## src/rtl/riscv_pkg.sv

```systemverilog
// Shared core-wide definitions: datapath width, canonical NOP, reset vector
// and the fetch-queue entry layout.
package riscv_pkg;
  localparam int XLEN = 32;
  localparam logic [XLEN-1:0] NOP_INSTR = 32'h0000_0013;
  localparam logic [XLEN-1:0] DEFAULT_RESET_PC = 32'h0000_0000;

  typedef logic [XLEN-1:0] instr_t;

  typedef struct packed {
    logic [XLEN-1:0] pc;
    instr_t          instr;
  } fetch_entry_t;
endpackage

```

## src/rtl/sync_fifo.sv

```systemverilog
// Single-clock FIFO with synchronous flush; DEPTH must be a power of two so
// the read/write pointers wrap naturally.
module sync_fifo #(
  parameter int WIDTH = 32,
  parameter int DEPTH = 2,
  localparam int AW = $clog2(DEPTH),
  localparam int CW = $clog2(DEPTH + 1)
) (
  input  logic             clk,
  input  logic             rst_n,
  input  logic             flush,
  input  logic             push,
  input  logic [WIDTH-1:0] wdata,
  input  logic             pop,
  output logic [WIDTH-1:0] rdata,
  output logic             full,
  output logic             empty,
  output logic [CW-1:0]    count
);
  logic [WIDTH-1:0] mem [DEPTH];
  logic [AW-1:0]    wr_ptr, rd_ptr;
  logic [CW-1:0]    cnt;
  logic             do_push, do_pop;

  assign full    = (cnt == CW'(DEPTH));
  assign empty   = (cnt == '0);
  assign count   = cnt;
  assign rdata   = mem[rd_ptr];
  assign do_pop  = pop & ~empty;
  // A push into a full FIFO is accepted only when a pop frees the slot.
  assign do_push = push & (~full | do_pop);

  always_ff @(posedge clk or negedge rst_n) begin
    if (!rst_n) begin
      wr_ptr <= '0;
      rd_ptr <= '0;
      cnt    <= '0;
    end else if (flush) begin
      wr_ptr <= '0;
      rd_ptr <= '0;
      cnt    <= '0;
    end else begin
      if (do_push) wr_ptr <= wr_ptr + AW'(1);
      if (do_pop)  rd_ptr <= rd_ptr + AW'(1);
      cnt <= cnt + CW'(do_push) - CW'(do_pop);
    end
  end

  always_ff @(posedge clk) begin
    if (do_push && !flush) mem[wr_ptr] <= wdata;
  end
endmodule

```

## src/rtl/instr_fetch.sv

```systemverilog
// Instruction fetch: owns the PC, issues in-order word reads under a credit
// limit, pairs responses with their PCs and feeds decode from a prefetch queue.
module instr_fetch import riscv_pkg::*; #(
  parameter logic [XLEN-1:0] RESET_PC = DEFAULT_RESET_PC,
  parameter int              DEPTH    = 2
) (
  input  logic            cpu_clk,
  input  logic            cpu_rst_n,
  output logic            imem_req,
  output logic [XLEN-1:0] imem_addr,
  input  logic            imem_gnt,
  input  logic            imem_rvalid,
  input  logic [XLEN-1:0] imem_rdata,
  output instr_t          cpu_instruction,
  output logic            cpu_instruction_RDY_BSY,
  output logic [XLEN-1:0] cpu_instr_pc,
  input  logic            cpu_instr_ack,
  input  logic            redirect_valid,
  input  logic [XLEN-1:0] redirect_pc
);
  localparam int CNT_W = $clog2(2 * DEPTH + 1);
  localparam int SUM_W = CNT_W + 1;
  localparam int OCC_W = $clog2(DEPTH + 1);
  localparam logic [SUM_W-1:0] DEPTH_C     = SUM_W'(DEPTH);
  localparam logic [SUM_W-1:0] TWO_DEPTH_C = SUM_W'(2 * DEPTH);

  logic [XLEN-1:0]  pc;
  logic [CNT_W-1:0] outstanding, drop_cnt;
  logic             run_q;

  fetch_entry_t     q_wdata, q_rdata;
  logic             q_push, q_pop, q_full, q_empty;
  logic [OCC_W-1:0] q_count;
  logic [XLEN-1:0]  rp_head;
  logic             rp_full, rp_empty;
  logic [OCC_W-1:0] rp_count;

  logic             grant, rvalid_ok, resp_drop, resp_take;
  logic [SUM_W-1:0] credit_used, in_flight;

  // A pop in this cycle frees its slot for a new request, which is what
  // sustains one instruction per cycle at DEPTH=2.
  assign q_pop       = ~q_empty & cpu_instr_ack & ~redirect_valid;
  assign credit_used = SUM_W'(outstanding) + SUM_W'(q_count) - SUM_W'(q_pop);
  assign in_flight   = SUM_W'(outstanding) + SUM_W'(drop_cnt);

  assign imem_req  = run_q & ~redirect_valid & (credit_used < DEPTH_C) & (in_flight < TWO_DEPTH_C);
  assign imem_addr = pc;
  assign grant     = imem_req & imem_gnt;

  // Responses with nothing in flight are protocol errors and are ignored.
  assign rvalid_ok = imem_rvalid & ((outstanding != '0) | (drop_cnt != '0));
  assign resp_drop = rvalid_ok & (drop_cnt != '0);
  assign resp_take = rvalid_ok & (drop_cnt == '0);
  assign q_push    = resp_take & ~redirect_valid;
  assign q_wdata   = '{pc: rp_head, instr: imem_rdata};

  always_ff @(posedge cpu_clk or negedge cpu_rst_n) begin
    if (!cpu_rst_n) begin
      run_q       <= 1'b0;
      pc          <= {RESET_PC[XLEN-1:2], 2'b00};
      outstanding <= '0;
      drop_cnt    <= '0;
    end else begin
      run_q <= 1'b1;
      if (redirect_valid) begin
        // Everything still in flight becomes stale; a same-cycle response
        // retires one of them whichever counter it would have hit.
        pc          <= {redirect_pc[XLEN-1:2], 2'b00};
        drop_cnt    <= drop_cnt + outstanding - CNT_W'(rvalid_ok);
        outstanding <= '0;
      end else begin
        if (grant) pc <= pc + 32'd4;
        outstanding <= outstanding + CNT_W'(grant) - CNT_W'(resp_take);
        drop_cnt    <= drop_cnt - CNT_W'(resp_drop);
      end
    end
  end

  sync_fifo #(.WIDTH(2 * XLEN), .DEPTH(DEPTH)) u_queue (
    .clk(cpu_clk), .rst_n(cpu_rst_n), .flush(redirect_valid),
    .push(q_push), .wdata(q_wdata), .pop(q_pop), .rdata(q_rdata),
    .full(q_full), .empty(q_empty), .count(q_count)
  );

  sync_fifo #(.WIDTH(XLEN), .DEPTH(DEPTH)) u_resp_pc (
    .clk(cpu_clk), .rst_n(cpu_rst_n), .flush(redirect_valid),
    .push(grant), .wdata(pc), .pop(q_push), .rdata(rp_head),
    .full(rp_full), .empty(rp_empty), .count(rp_count)
  );

  logic unused_fifo_status;
  assign unused_fifo_status = ^{q_full, rp_full, rp_empty, rp_count};

  assign cpu_instruction_RDY_BSY = ~q_empty;
  assign cpu_instruction         = q_empty ? NOP_INSTR : q_rdata.instr;
  assign cpu_instr_pc            = q_empty ? '0 : q_rdata.pc;

  a_rvalid_expected: assert property (@(posedge cpu_clk) disable iff (!cpu_rst_n)
    imem_rvalid |-> ((outstanding != '0) || (drop_cnt != '0)));
endmodule

```

## config.mk

```make
export PLATFORM = ihp-sg13g2
export DESIGN_NAME = instr_fetch
export DESIGN_NICKNAME = d
export VERILOG_FILES = /design/src/rtl/riscv_pkg.sv /design/src/rtl/sync_fifo.sv /design/src/rtl/instr_fetch.sv
export SDC_FILE = /design/constraint.sdc
export NUM_CORES = 1
export LEC_CHECK = 0
export BUFFER_PORTS_ARGS = -buffer_cell sg13g2_buf_2
export CAP_MARGIN = 20
export CORE_MARGIN = 22
export CORE_UTILIZATION = 40
export CTS_BUF_LIST = sg13g2_buf_8
export DETAILED_ROUTE_END_ITERATION = 12
export PLACE_DENSITY = 0.62
export SLEW_MARGIN = 10
export SYNTH_ARGS = -nofsm -noshare
export SYNTH_HDL_FRONTEND = slang
export SYNTH_HIERARCHICAL = 1
export SYNTH_SLANG_ARGS = --single-unit
```

## constraint.sdc

```tcl
create_clock -name cpu_clk -period 2.5 [get_ports cpu_clk]
set_input_delay 0.125 -clock cpu_clk [delete_from_list [all_inputs] [get_ports cpu_clk]]
set_output_delay 0.125 -clock cpu_clk [all_outputs]
set_load 0.01 [all_outputs]
```

==> impl_metrics.csv, run 1 <==
group,metric,value,unit
worst_setup_path,criticalPathCategory,"primary input to register",
sta,max_slew_margin,0.835,
sta,worst_clock_skew,0.0103,ns
clock_network,cts-htree-levels,3,
worst_setup_path,worst-endpoint-required,2.65,ns
global_route,grt_first_pass_wirelength,60.6,mm
floorplanning,core_area,52300,µm²
floorplanning,die-width,275,µm
placement,gp_congestion,0.536,
sta,finalSetupViolations,0,
drt,finalWirelength,39.5,mm
layout,post_layout_nonfiller_instances,1411,
hold_path,type_of_the_worst_min_delay_path,"primary input to register",
power_and_ir_drop,switchingPower,0.00158,W
yosys,yosysWarningCount,5,
global_route,antenna_found_initial,0,
worst_setup_path,worst_setup_path_start_kind,"primary input",
global_route,grtUsageTotal,0.0683,
worst_setup_path,timing.critical_path.to_type,"register",
yosys,synth_cells,956,
power_and_ir_drop,vdd_drop_max,0.00351,V
drt,drc_errors,0,
drt,metal2_length,20.3,mm
floorplanning,n_tap_cell,0,
sta,finalHoldViolations,0,
placement,post-place-cells,1355,
power_and_ir_drop,switching_share,0.171,
layout,syn_to_final_growth,18.5,%
power_and_ir_drop,combinationalPowerShare,0.106,
placement,portBuffers,163,
sta,tightestPinTransition,0.414,ns
clock_network,tritoncts,"built",
clock_network,cts_max_path_buffers,3,
drt,detailroute.wirelength.metal3,18.6,mm
global_route,grt_max_degree,9,
clock_network,postCtsSetupRepairBufs,0,
sta,maxClockFrequency,468,MHz
floorplanning,die-area,75500,µm²
outcome,status,"complete, no violations",
job,cap_violations,0,
layout,drive_gt1_frac,0.164,
clock_network,buffer_type_at_the_clock_tree_root,"sg13g2_buf_8",
drt,drt_pass1_iterations,4,
yosys,post_synth.cell_area_avg,22.3,µm²
layout,fillers,2970,
worst_setup_path,worst_ep_arrival_time,2.29,ns
drt,drt.antenna.violating_nets,0,
global_route,gr-total-overflow,0,
sta,timing.final.crit_share,0.856,
floorplanning,die_height,275,µm
power_and_ir_drop,static-leakage-power,1820,nW
worst_setup_path,crit_path_max_fanout,8,
global_route,first_global_vias,8663,
floorplanning,num_io_pins,168,
sta,timing.final.crit_period,2.14,ns
drt,metal4WireLength,588,µm
layout,diodes,0,
power_and_ir_drop,clockPowerShare,0.234,
sta,unrepaired_setup_endpoints_after_global_routing,"false",
clock_network,worst_setup_hold_path_clk_slew,0.03,ns
drt,wl_per_cell,28.0,µm
drt,drt-vias-per-instance,5.57,
power_and_ir_drop,power_density,365,nW/µm²
sta,final-max-slew-violation-count,0,
clock_network,cts.sink_count,237,
floorplanning,site_row_count,60,
clock_network,insertion_delay,0.28,ns
drt,dr.first_iter.drc_count,292,
power_and_ir_drop,power_report.internal_total,0.00765,W
sta,final.setup.tns,0,ns
placement,dp_hpwl,30.7,mm
clock_network,post_cts.resized_instances,0,
drt,total_number_of_vias,7865,
power_and_ir_drop,seq_power_share,0.660,
clock_network,cts_buffers,39,
yosys,area_of_the_mapped_netlist,21300,µm²
floorplanning,initial_utilization,0.408,
sta,fanout_violations,0,
layout,finalNetCount,1478,
-- registers in the layout, indices dropped and copies added, names as in the netlist --
register	flops
drop_cnt	3
imem_addr	30
outstanding	3
run_q	1
u_queue/count	2
u_queue/mem	128
u_queue/rd_ptr	1
u_queue/wr_ptr	1
u_resp_pc/count	2
u_resp_pc/mem	64
u_resp_pc/rd_ptr	1
u_resp_pc/wr_ptr	1
-- final cells by class --
| type | count | area [µm²] | share of cell area |
|---|---|---|---|
| clock buffer | 41 | 967 | 0.0383 |
| multi-input combinational | 631 | 8610 | 0.341 |
| tie | 199 | 1440 | 0.0572 |
| inverter | 24 | 136 | 0.00539 |
| sequential | 237 | 11600 | 0.460 |
| timing repair buffer | 276 | 2460 | 0.0973 |
| clock inverter | 3 | 16.3 | 0.000647 |
-- metrics by stage --
| stage | worst slack [ns] | util | instance area, µm² | total power, W | hold slack [ns] |
|---|---|---|---|---|---|
| 5_1_grt | 0.198 | 0.483 | 25200 | 0.00955 | 0.00470 |
| 4_1_cts | 0.351 | 0.483 | 25200 | 0.00928 | 0.00502 |
| 6_report | 0.361 | 0.483 | 25200 | 0.00923 | 0.0375 |
| 3_5_place_dp | 0.391 | 0.461 | 24100 | 0.00711 | 0.291 |
| 3_3_place_gp | 0.398 | 0.461 | 24100 | 0.00709 | 0.290 |
| 2_1_floorplan | 0.648 | - | 22700 | 0.00679 | 0.181 |
-- power groups by stage --
stage	combinational [W]	clock (W)	sequential (W)
global route	0.00109	0.00233	0.00613
CTS	0.000987	0.00220	0.00609
floorplan	0.000743	0	0.00605
global placement	0.000957	0	0.00613
detailed placement	0.000970	0	0.00614
finish	0.000979	0.00216	0.00608
-- routing by layer --
| layer | track usage | vias up | share of wire |
|---|---|---|---|
| Metal1 | - | 4269 | - |
| Metal2 | 0.161 | 3518 | 0.51 |
| Metal3 | 0.116 | 78 | 0.47 |
| Metal4 | 0.000227 | 0 | 0.015 |
| Metal5 | 0 | - | 0 |
-- final timing paths --
kind	slack (ns)	end	depth (start not counted)	from
max	0.36	u_resp_pc/mem[1][10]$_DFFE_PP_	11	redirect_valid
min	0.04	imem_addr[16]$_DFFE_PN0P_	3	redirect_pc[16]
max reg2reg	0.39	u_resp_pc/mem[1][10]$_DFFE_PP_	9	outstanding[1]$_DFF_PN0_
min reg2reg	0.32	u_queue/mem[0][60]$_DFFE_PP_	1	u_queue/mem[0][60]$_DFFE_PP_
max in group asynchronous	1.85	imem_addr[25]$_DFFE_PN0P_	3	cpu_rst_n
min in group asynchronous	0.07	outstanding[1]$_DFF_PN0_	1	cpu_rst_n
-- repair_timing --
action,4_1_cts,5_1_grt
endpoints found under the hold margin,13,0
setup endpoints to repair,0,0
hold buffers,12,0
-- critical path: stages --
cell and delay [ns]:
sg13g2_dlygate4sd3_1 0.36, sg13g2_buf_2 0.11, sg13g2_nand2b_1 0.10, sg13g2_nor4_2 0.13, sg13g2_and3_1 0.21, sg13g2_nand2_2 0.20
sg13g2_inv_4 0.06, sg13g2_o21ai_1 0.11, sg13g2_nor3_2 0.37, sg13g2_buf_1 0.30, sg13g2_mux2_1 0.21
-- layout by cell type (no fill, tap or decap), types with 8 or more instances in the layout --
master and instances:
sg13g2_nor3_1 21, sg13g2_a22oi_1 15, sg13g2_buf_2 172, sg13g2_xnor2_1 12, sg13g2_nor2b_1 68, sg13g2_nand3_1 18, sg13g2_mux2_1 288, sg13g2_dlygate4sd3_1 12
sg13g2_inv_1 26, sg13g2_a21oi_1 17, sg13g2_o21ai_1 46, sg13g2_dfrbpq_1 237, sg13g2_nor4_1 9, sg13g2_buf_1 90, sg13g2_nand2b_1 12, sg13g2_nor2_1 29
sg13g2_nand2_1 30, sg13g2_tiehi 193, sg13g2_and2_1 8, sg13g2_buf_8 43
Note: power is estimated with default switching activity, not from simulation.
==> run 2: changes to the inputs <==
--- a/config.mk
+++ b/config.mk
@@ -10,6 +10,6 @@
 export CORE_MARGIN = 22
-export CORE_UTILIZATION = 40
+export CORE_UTILIZATION = 35
 export CTS_BUF_LIST = sg13g2_buf_8
 export DETAILED_ROUTE_END_ITERATION = 12
-export PLACE_DENSITY = 0.62
+export PLACE_DENSITY = 0.56
 export SLEW_MARGIN = 10
--- a/constraint.sdc
+++ b/constraint.sdc
@@ -3,2 +3,2 @@
 set_output_delay 0.125 -clock cpu_clk [all_outputs]
-set_load 0.01 [all_outputs]
+set_load 0.1 [all_outputs]
==> run 2 against run 1 <==
Clock skew down 0.00056 ns. Utilization shrank 6.5 points. Critical path depth down 3. Flip-flop and latch count unchanged. Highest routed layer unchanged. Final area rose by 0.22%. Worst hold slack worse by 0.0025 ns.
==> impl_metrics.csv, run 2 (same netlist as run 1, synthesis figures left out) <==
group,metric,value,unit
placement,dp_hpwl,31.8,mm
sta,final-max-slew-violation-count,0,
sta,max_slew_margin,0.808,
worst_setup_path,worst-endpoint-required,2.38,ns
sta,tightestPinTransition,0.482,ns
sta,worst_case_hold_slack,0.0350,ns
sta,final.setup.tns,0,ns
drt,wl_per_cell,29.3,µm
clock_network,postCtsHoldBufs,12,
power_and_ir_drop,power_density,374,nW/µm²
outcome,status,"complete, no violations",
placement,dp_worst_setup_slack,0.357,ns
clock_network,post_cts.resized_instances,0,
floorplanning,n_tap_cell,0,
worst_setup_path,worst_ep_arrival_time,2.06,ns
hold_path,holdCritStartpoint,"redirect_valid",
worst_setup_path,worst_path_dominant_cell_family,"buffers and inverters",
clock_network,cts_max_path_buffers,3,
drt,metal4WireLength,788,µm
power_and_ir_drop,seq_power_share,0.642,
drt,metal2_length,21.5,mm
layout,syn_to_final_growth,18.7,%
floorplanning,die-width,291,µm
power_and_ir_drop,combinationalPowerShare,0.125,
layout,fillers,3655,
worst_setup_path,crit_path_max_fanout,8,
floorplanning,die_height,291,µm
power_and_ir_drop,static-leakage-power,2330,nW
global_route,grtUsageTotal,0.0637,
power_and_ir_drop,clockPowerShare,0.233,
drt,drt.antenna.violating_nets,0,
global_route,gr-total-overflow,0,
job,cap_violations,0,
clock_network,insertion_delay,0.28,ns
power_and_ir_drop,switching_share,0.191,
sta,timing.final.crit_share,0.876,
drt,detailroute.wirelength.metal3,19.1,mm
layout,drive_gt1_frac,0.164,
drt,dr.first_iter.drc_count,276,
hold_path,type_of_the_worst_min_delay_path,"primary input to register",
power_and_ir_drop,vdd_drop_max,0.00389,V
clock_network,cts-htree-levels,3,
sta,fanout_violations,0,
worst_setup_path,criticalPathCategory,"register to output pin",
global_route,antenna_found_initial,0,
drt,dr.max_layer_used,"Metal4",
sta,timing.final.crit_period,2.19,ns
worst_setup_path,cp_num_buf_inv,6,
global_route,grt_max_degree,9,
clock_network,tritoncts,"built",
worst_setup_path,timing.critical_path.to_type,"output pin",
worst_setup_path,rr_startpoint,"outstanding[1]$_DFF_PN0_",
sta,worst_clock_skew,0.00976,ns
clock_network,cts_buffers,39,
layout,most_common_library_cell_in_the_layout_ignoring_fill_and_taps,"sg13g2_mux2_1",
worst_setup_path,worst_r2r_path_depth,11,
clock_network,cts.sink_count,237,
worst_setup_path,critical_path.reg2reg.endpoint,"u_resp_pc/mem[0][6]$_DFFE_PP_",
global_route,grt_first_pass_wirelength,62.1,mm
layout,largest-register,"u_queue/mem",
floorplanning,num_io_pins,168,
power_and_ir_drop,switchingPower,0.00181,W
sta,post-route-worst-setup-slack,0.310,ns
global_route,first_global_vias,8496,
worst_setup_path,reg2reg_slack,0.38,ns
worst_setup_path,cp_cell_sequence,"nor2_1, buf_1, buf_1, buf_1, buf_1, buf_1, or2_1, buf_2",
layout,design_area,25300,µm²
layout,most-common-layout-cells,"288 x sg13g2_mux2_1, 237 x sg13g2_dfrbpq_1, 193 x sg13g2_tiehi, 172 x sg13g2_buf_2, 83 x sg13g2_buf_1",
sta,maxClockFrequency,457,MHz
worst_setup_path,critical_path.most_common_cell,"sg13g2_buf_1",
hold_path,hold_depth,2,
floorplanning,core_area,60500,µm²
placement,placement.cell_area,24000,µm²
drt,drt-vias-per-instance,5.54,
layout,diodes,0,
worst_setup_path,critPathSlowestCell,"sg13g2_buf_1",
layout,post_layout_nonfiller_instances,1411,
floorplanning,site_row_count,65,
sta,unrepaired_setup_endpoints_after_global_routing,"false",
hold_path,hold-path-endpoint,"imem_addr[4]$_DFFE_PN0P_",
drt,finalWirelength,41.3,mm
floorplanning,die-area,84500,µm²
drt,drc_errors,0,
drt,drt_pass1_iterations,4,
sta,finalSetupViolations,0,
power_and_ir_drop,power_report.internal_total,0.00765,W
worst_setup_path,worst_setup_path_start_kind,"register",
floorplanning,initial_utilization,0.352,
placement,portBuffers,163,
placement,gp_congestion,0.526,
placement,post-place-cells,1348,
layout,largest_register_ff_count,128,
drt,total_number_of_vias,7816,
worst_setup_path,critPathMaxStageDelay,0.29,ns
clock_network,worst_setup_hold_path_clk_slew,0.03,ns
layout,finalNetCount,1478,
clock_network,buffer_type_at_the_clock_tree_root,"sg13g2_buf_8",
clock_network,postCtsSetupRepairBufs,0,
sta,finalHoldViolations,0,
-- run 2: cell count changes in the layout (fill, tap and decap cells not counted), sizes merged --
cell and change:
buf -7, dlygate4sd3 +7
-- run 2: layout make-up --
cell class	count	area [µm²]	share of cell area
clock buffers	41	967	0.0382
clock inverters	3	16.3	0.000645
inverters	24	136	0.00538
multi-input cells	631	8610	0.341
flip-flops and latches	237	11600	0.459
tie cells	199	1440	0.0571
repair buffers	276	2510	0.0993
-- run 2: worst max path at each step --
stage                                          start                        endpoint  slack [ns]  depth (start not counted)
after floorplan                drop_cnt[0]$_DFF_PN0_  u_resp_pc/mem[0][18]$_DFFE_PP_        0.64                          7
after global placement                redirect_valid  u_resp_pc/mem[0][10]$_DFFE_PP_        0.39                         11
after detailed placement              redirect_valid   u_resp_pc/mem[0][6]$_DFFE_PP_        0.36                         11
after CTS                 u_queue/count[0]$_DFF_PN0_              cpu_instruction[4]        0.19                          8
after global routing      u_queue/count[0]$_DFF_PN0_              cpu_instruction[1]        0.03                          8
final                     u_queue/count[0]$_DFF_PN0_              cpu_instruction[1]        0.31                          8
-- run 2: metal layers --
metal   GRT usage  vias up
Metal1          -     4265
Metal2      0.153     3478
Metal3      0.106       73
Metal4          0        0
Metal5          0        -
-- run 2: power groups by stage --
stage	sequential, W	combinational [W]	clock (W)
floorplan	0.00622	0.000763	0
global placement	0.00613	0.00116	0
detailed placement	0.00614	0.00117	0
CTS	0.00609	0.00119	0.00224
global route	0.00613	0.00130	0.00238
finish	0.00608	0.00119	0.00220
-- run 2: per-stage QoR --
stage | utilization | power (W)
global route | 0.418 | 0.00980
floorplan | - | 0.00698
finish | 0.418 | 0.00946
detailed placement | 0.397 | 0.00732
global placement | 0.397 | 0.00729
CTS | 0.416 | 0.00952
==> run 3: changes to the inputs <==
Settings changed: CORE_MARGIN 22 to default.
Clock period 2.5 ns to 2.4 ns, I/O delays scaled along.
==> run 3 against run 2 <==
Total power rose by 3.7%. First-iteration DRC count down 7.6%. Critical path type is now register to register. Via count is 0.55% higher. Cell count is 0.64% lower. Flip-flop and latch count is the same. Sequential power increased by 4.1%.
==> impl_metrics.csv, run 3 (same netlist as run 1, synthesis figures left out) <==
group,metric,value,unit
outcome,status,"complete, no violations",
global_route,grt_first_pass_wirelength,61.5,mm
floorplanning,die-area,79400,µm²
floorplanning,num_io_pins,168,
worst_setup_path,cp_num_buf_inv,1,
clock_network,postCtsSetupRepairBufs,0,
worst_setup_path,critPathMaxStageDelay,0.42,ns
clock_network,cts_max_path_buffers,3,
layout,fillers,3619,
clock_network,postCtsHoldBufs,10,
placement,gp_congestion,0.510,
layout,diodes,0,
sta,max_slew_margin,0.829,
job,cap_violations,0,
worst_setup_path,worst_setup_path_start_kind,"register",
clock_network,post_cts.resized_instances,0,
sta,tightestPinTransition,0.428,ns
worst_setup_path,critPathSlowestCell,"sg13g2_nor3_1",
drt,finalWirelength,40.1,mm
worst_setup_path,cp_cell_sequence,"nand2b_1, nand3b_1, nor3_1, o21ai_1, nor3_2, buf_1, mux2_1",
drt,dr.first_iter.drc_count,255,
sta,fanout_violations,0,
drt,total_number_of_vias,7859,
placement,portBuffers,163,
drt,metal2_length,21.0,mm
sta,post-route-worst-setup-slack,0.223,ns
worst_setup_path,worst_path_dominant_cell_family,"simple AND/OR/NAND/NOR gates",
layout,syn_to_final_growth,18.0,%
placement,post-place-cells,1349,
power_and_ir_drop,vdd_drop_max,0.00564,V
layout,largest-register,"u_queue/mem",
clock_network,worst_setup_hold_path_clk_slew,0.03,ns
global_route,antenna_found_initial,0,
drt,drc_errors,0,
layout,finalNetCount,1470,
power_and_ir_drop,static-leakage-power,2270,nW
layout,most_common_library_cell_in_the_layout_ignoring_fill_and_taps,"sg13g2_mux2_1",
floorplanning,die-width,282,µm
drt,drt_pass1_iterations,4,
layout,post_layout_nonfiller_instances,1402,
sta,worst_clock_skew,0.0150,ns
floorplanning,die_height,282,µm
clock_network,tritoncts,"built",
clock_network,cts.sink_count,237,
global_route,gr-total-overflow,0,
worst_setup_path,crit_path_max_fanout,7,
sta,unrepaired_setup_endpoints_after_global_routing,"false",
clock_network,insertion_delay,0.28,ns
layout,largest_register_ff_count,128,
global_route,grtUsageTotal,0.0660,
drt,drt-vias-per-instance,5.61,
layout,most-common-layout-cells,"288 x sg13g2_mux2_1, 237 x sg13g2_dfrbpq_1, 193 x sg13g2_tiehi, 171 x sg13g2_buf_2, 86 x sg13g2_buf_1",
drt,detailroute.wirelength.metal3,18.8,mm
clock_network,cts_buffers,39,
worst_setup_path,criticalPathCategory,"register to register",
layout,final-seq-area,11600,µm²
clock_network,buffer_type_at_the_clock_tree_root,"sg13g2_buf_8",
global_route,grt_max_degree,9,
worst_setup_path,timing.critical_path.to_type,"register",
layout,multi_input_comb_area,8610,µm²
floorplanning,core_area,59600,µm²
global_route,first_global_vias,8661,
drt,drt.antenna.violating_nets,0,
drt,metal4WireLength,267,µm
floorplanning,site_row_count,64,
clock_network,cts-htree-levels,3,
floorplanning,n_tap_cell,0,
sta,finalHoldViolations,0,
layout,drive_gt1_frac,0.165,
sta,final-max-slew-violation-count,0,
placement,dp_hpwl,30.6,mm
sta,finalSetupViolations,0,
power_and_ir_drop,power_density,390,nW/µm²
sta,timing.final.crit_share,0.907,
sta,maxClockFrequency,459,MHz
drt,wl_per_cell,28.6,µm
worst_setup_path,worst_ep_arrival_time,2.33,ns
sta,timing.final.crit_period,2.18,ns
worst_setup_path,worst-endpoint-required,2.56,ns
floorplanning,initial_utilization,0.358,
placement,dp_worst_setup_slack,0.218,ns
sta,final.setup.tns,0,ns
hold_path,type_of_the_worst_min_delay_path,"primary input to register",
-- run 3: cell count changes in the layout (fill, tap and decap cells not counted), sizes merged --
cell	delta
buf	+1
dlygate4sd3	-9
inv	-1
-- run 3: routing by layer --
layer / vias up / global-route usage / part of all wire
Metal5: - / 0 / 0.00042
Metal4: 2 / 0 / 0.0067
Metal3: 61 / 0.114 / 0.47
Metal2: 3536 / 0.154 / 0.52
Metal1: 4260 / - / -
-- run 3: area by class of cell --
type / count / share of cell area
multi-input combinational: 631 / 0.343
inverter: 24 / 0.00541
sequential: 237 / 0.462
clock buffer: 41 / 0.0385
timing repair buffer: 268 / 0.0936
tie: 199 / 0.0575
clock inverter: 2 / 0.000505
-- run 3: final timing paths --
| path | startpoint | to | slack [ns] | cells after the start |
|---|---|---|---|---|
| setup / recovery | drop_cnt[0]$_DFF_PN0_ | u_resp_pc/mem[0][3]$_DFFE_PP_ | 0.22 | 7 |
| max in group asynchronous | cpu_rst_n | imem_addr[28]$_DFFE_PN0P_ | 1.72 | 3 |
| min in group asynchronous | cpu_rst_n | outstanding[1]$_DFF_PN0_ | 0.06 | 1 |
| hold / removal | redirect_pc[9] | imem_addr[9]$_DFFE_PN0P_ | 0.03 | 3 |
| hold reg to reg | u_queue/mem[0][57]$_DFFE_PP_ | u_queue/mem[0][57]$_DFFE_PP_ | 0.32 | 1 |
| setup reg to reg | drop_cnt[0]$_DFF_PN0_ | u_resp_pc/mem[0][3]$_DFFE_PP_ | 0.22 | 7 |
-- run 3: tightest hold or removal path, delay by kind of cell --
kind | cells | cell delay, ns
buffers and inverters | 1 | 0.06
AND/OR/NAND/NOR | 1 | 0.05
AO/OA/AOI/OAI | 1 | 0.04
-- run 3: where the power goes --
| group | internal (W) | switching [W] | total (W) |
|---|---|---|---|
| Combinational | 0.000609 | 0.000611 | 0.00122 |
| Clock | 0.00126 | 0.000998 | 0.00226 |
| Sequential | 0.00609 | 0.000240 | 0.00633 |
| Total | 0.00796 | 0.00185 | 0.00981 |
-- run 3: through the flow --
stage	instance area [µm²]	utilization	total power (W)	hold slack, ns
floorplan	22700	-	0.00727	0.176
global placement	24000	0.403	0.00759	0.292
detailed placement	24000	0.403	0.00761	0.288
CTS	25100	0.422	0.00989	0.00720
global route	25100	0.422	0.0102	0.00304
finish	25100	0.422	0.00981	0.0349
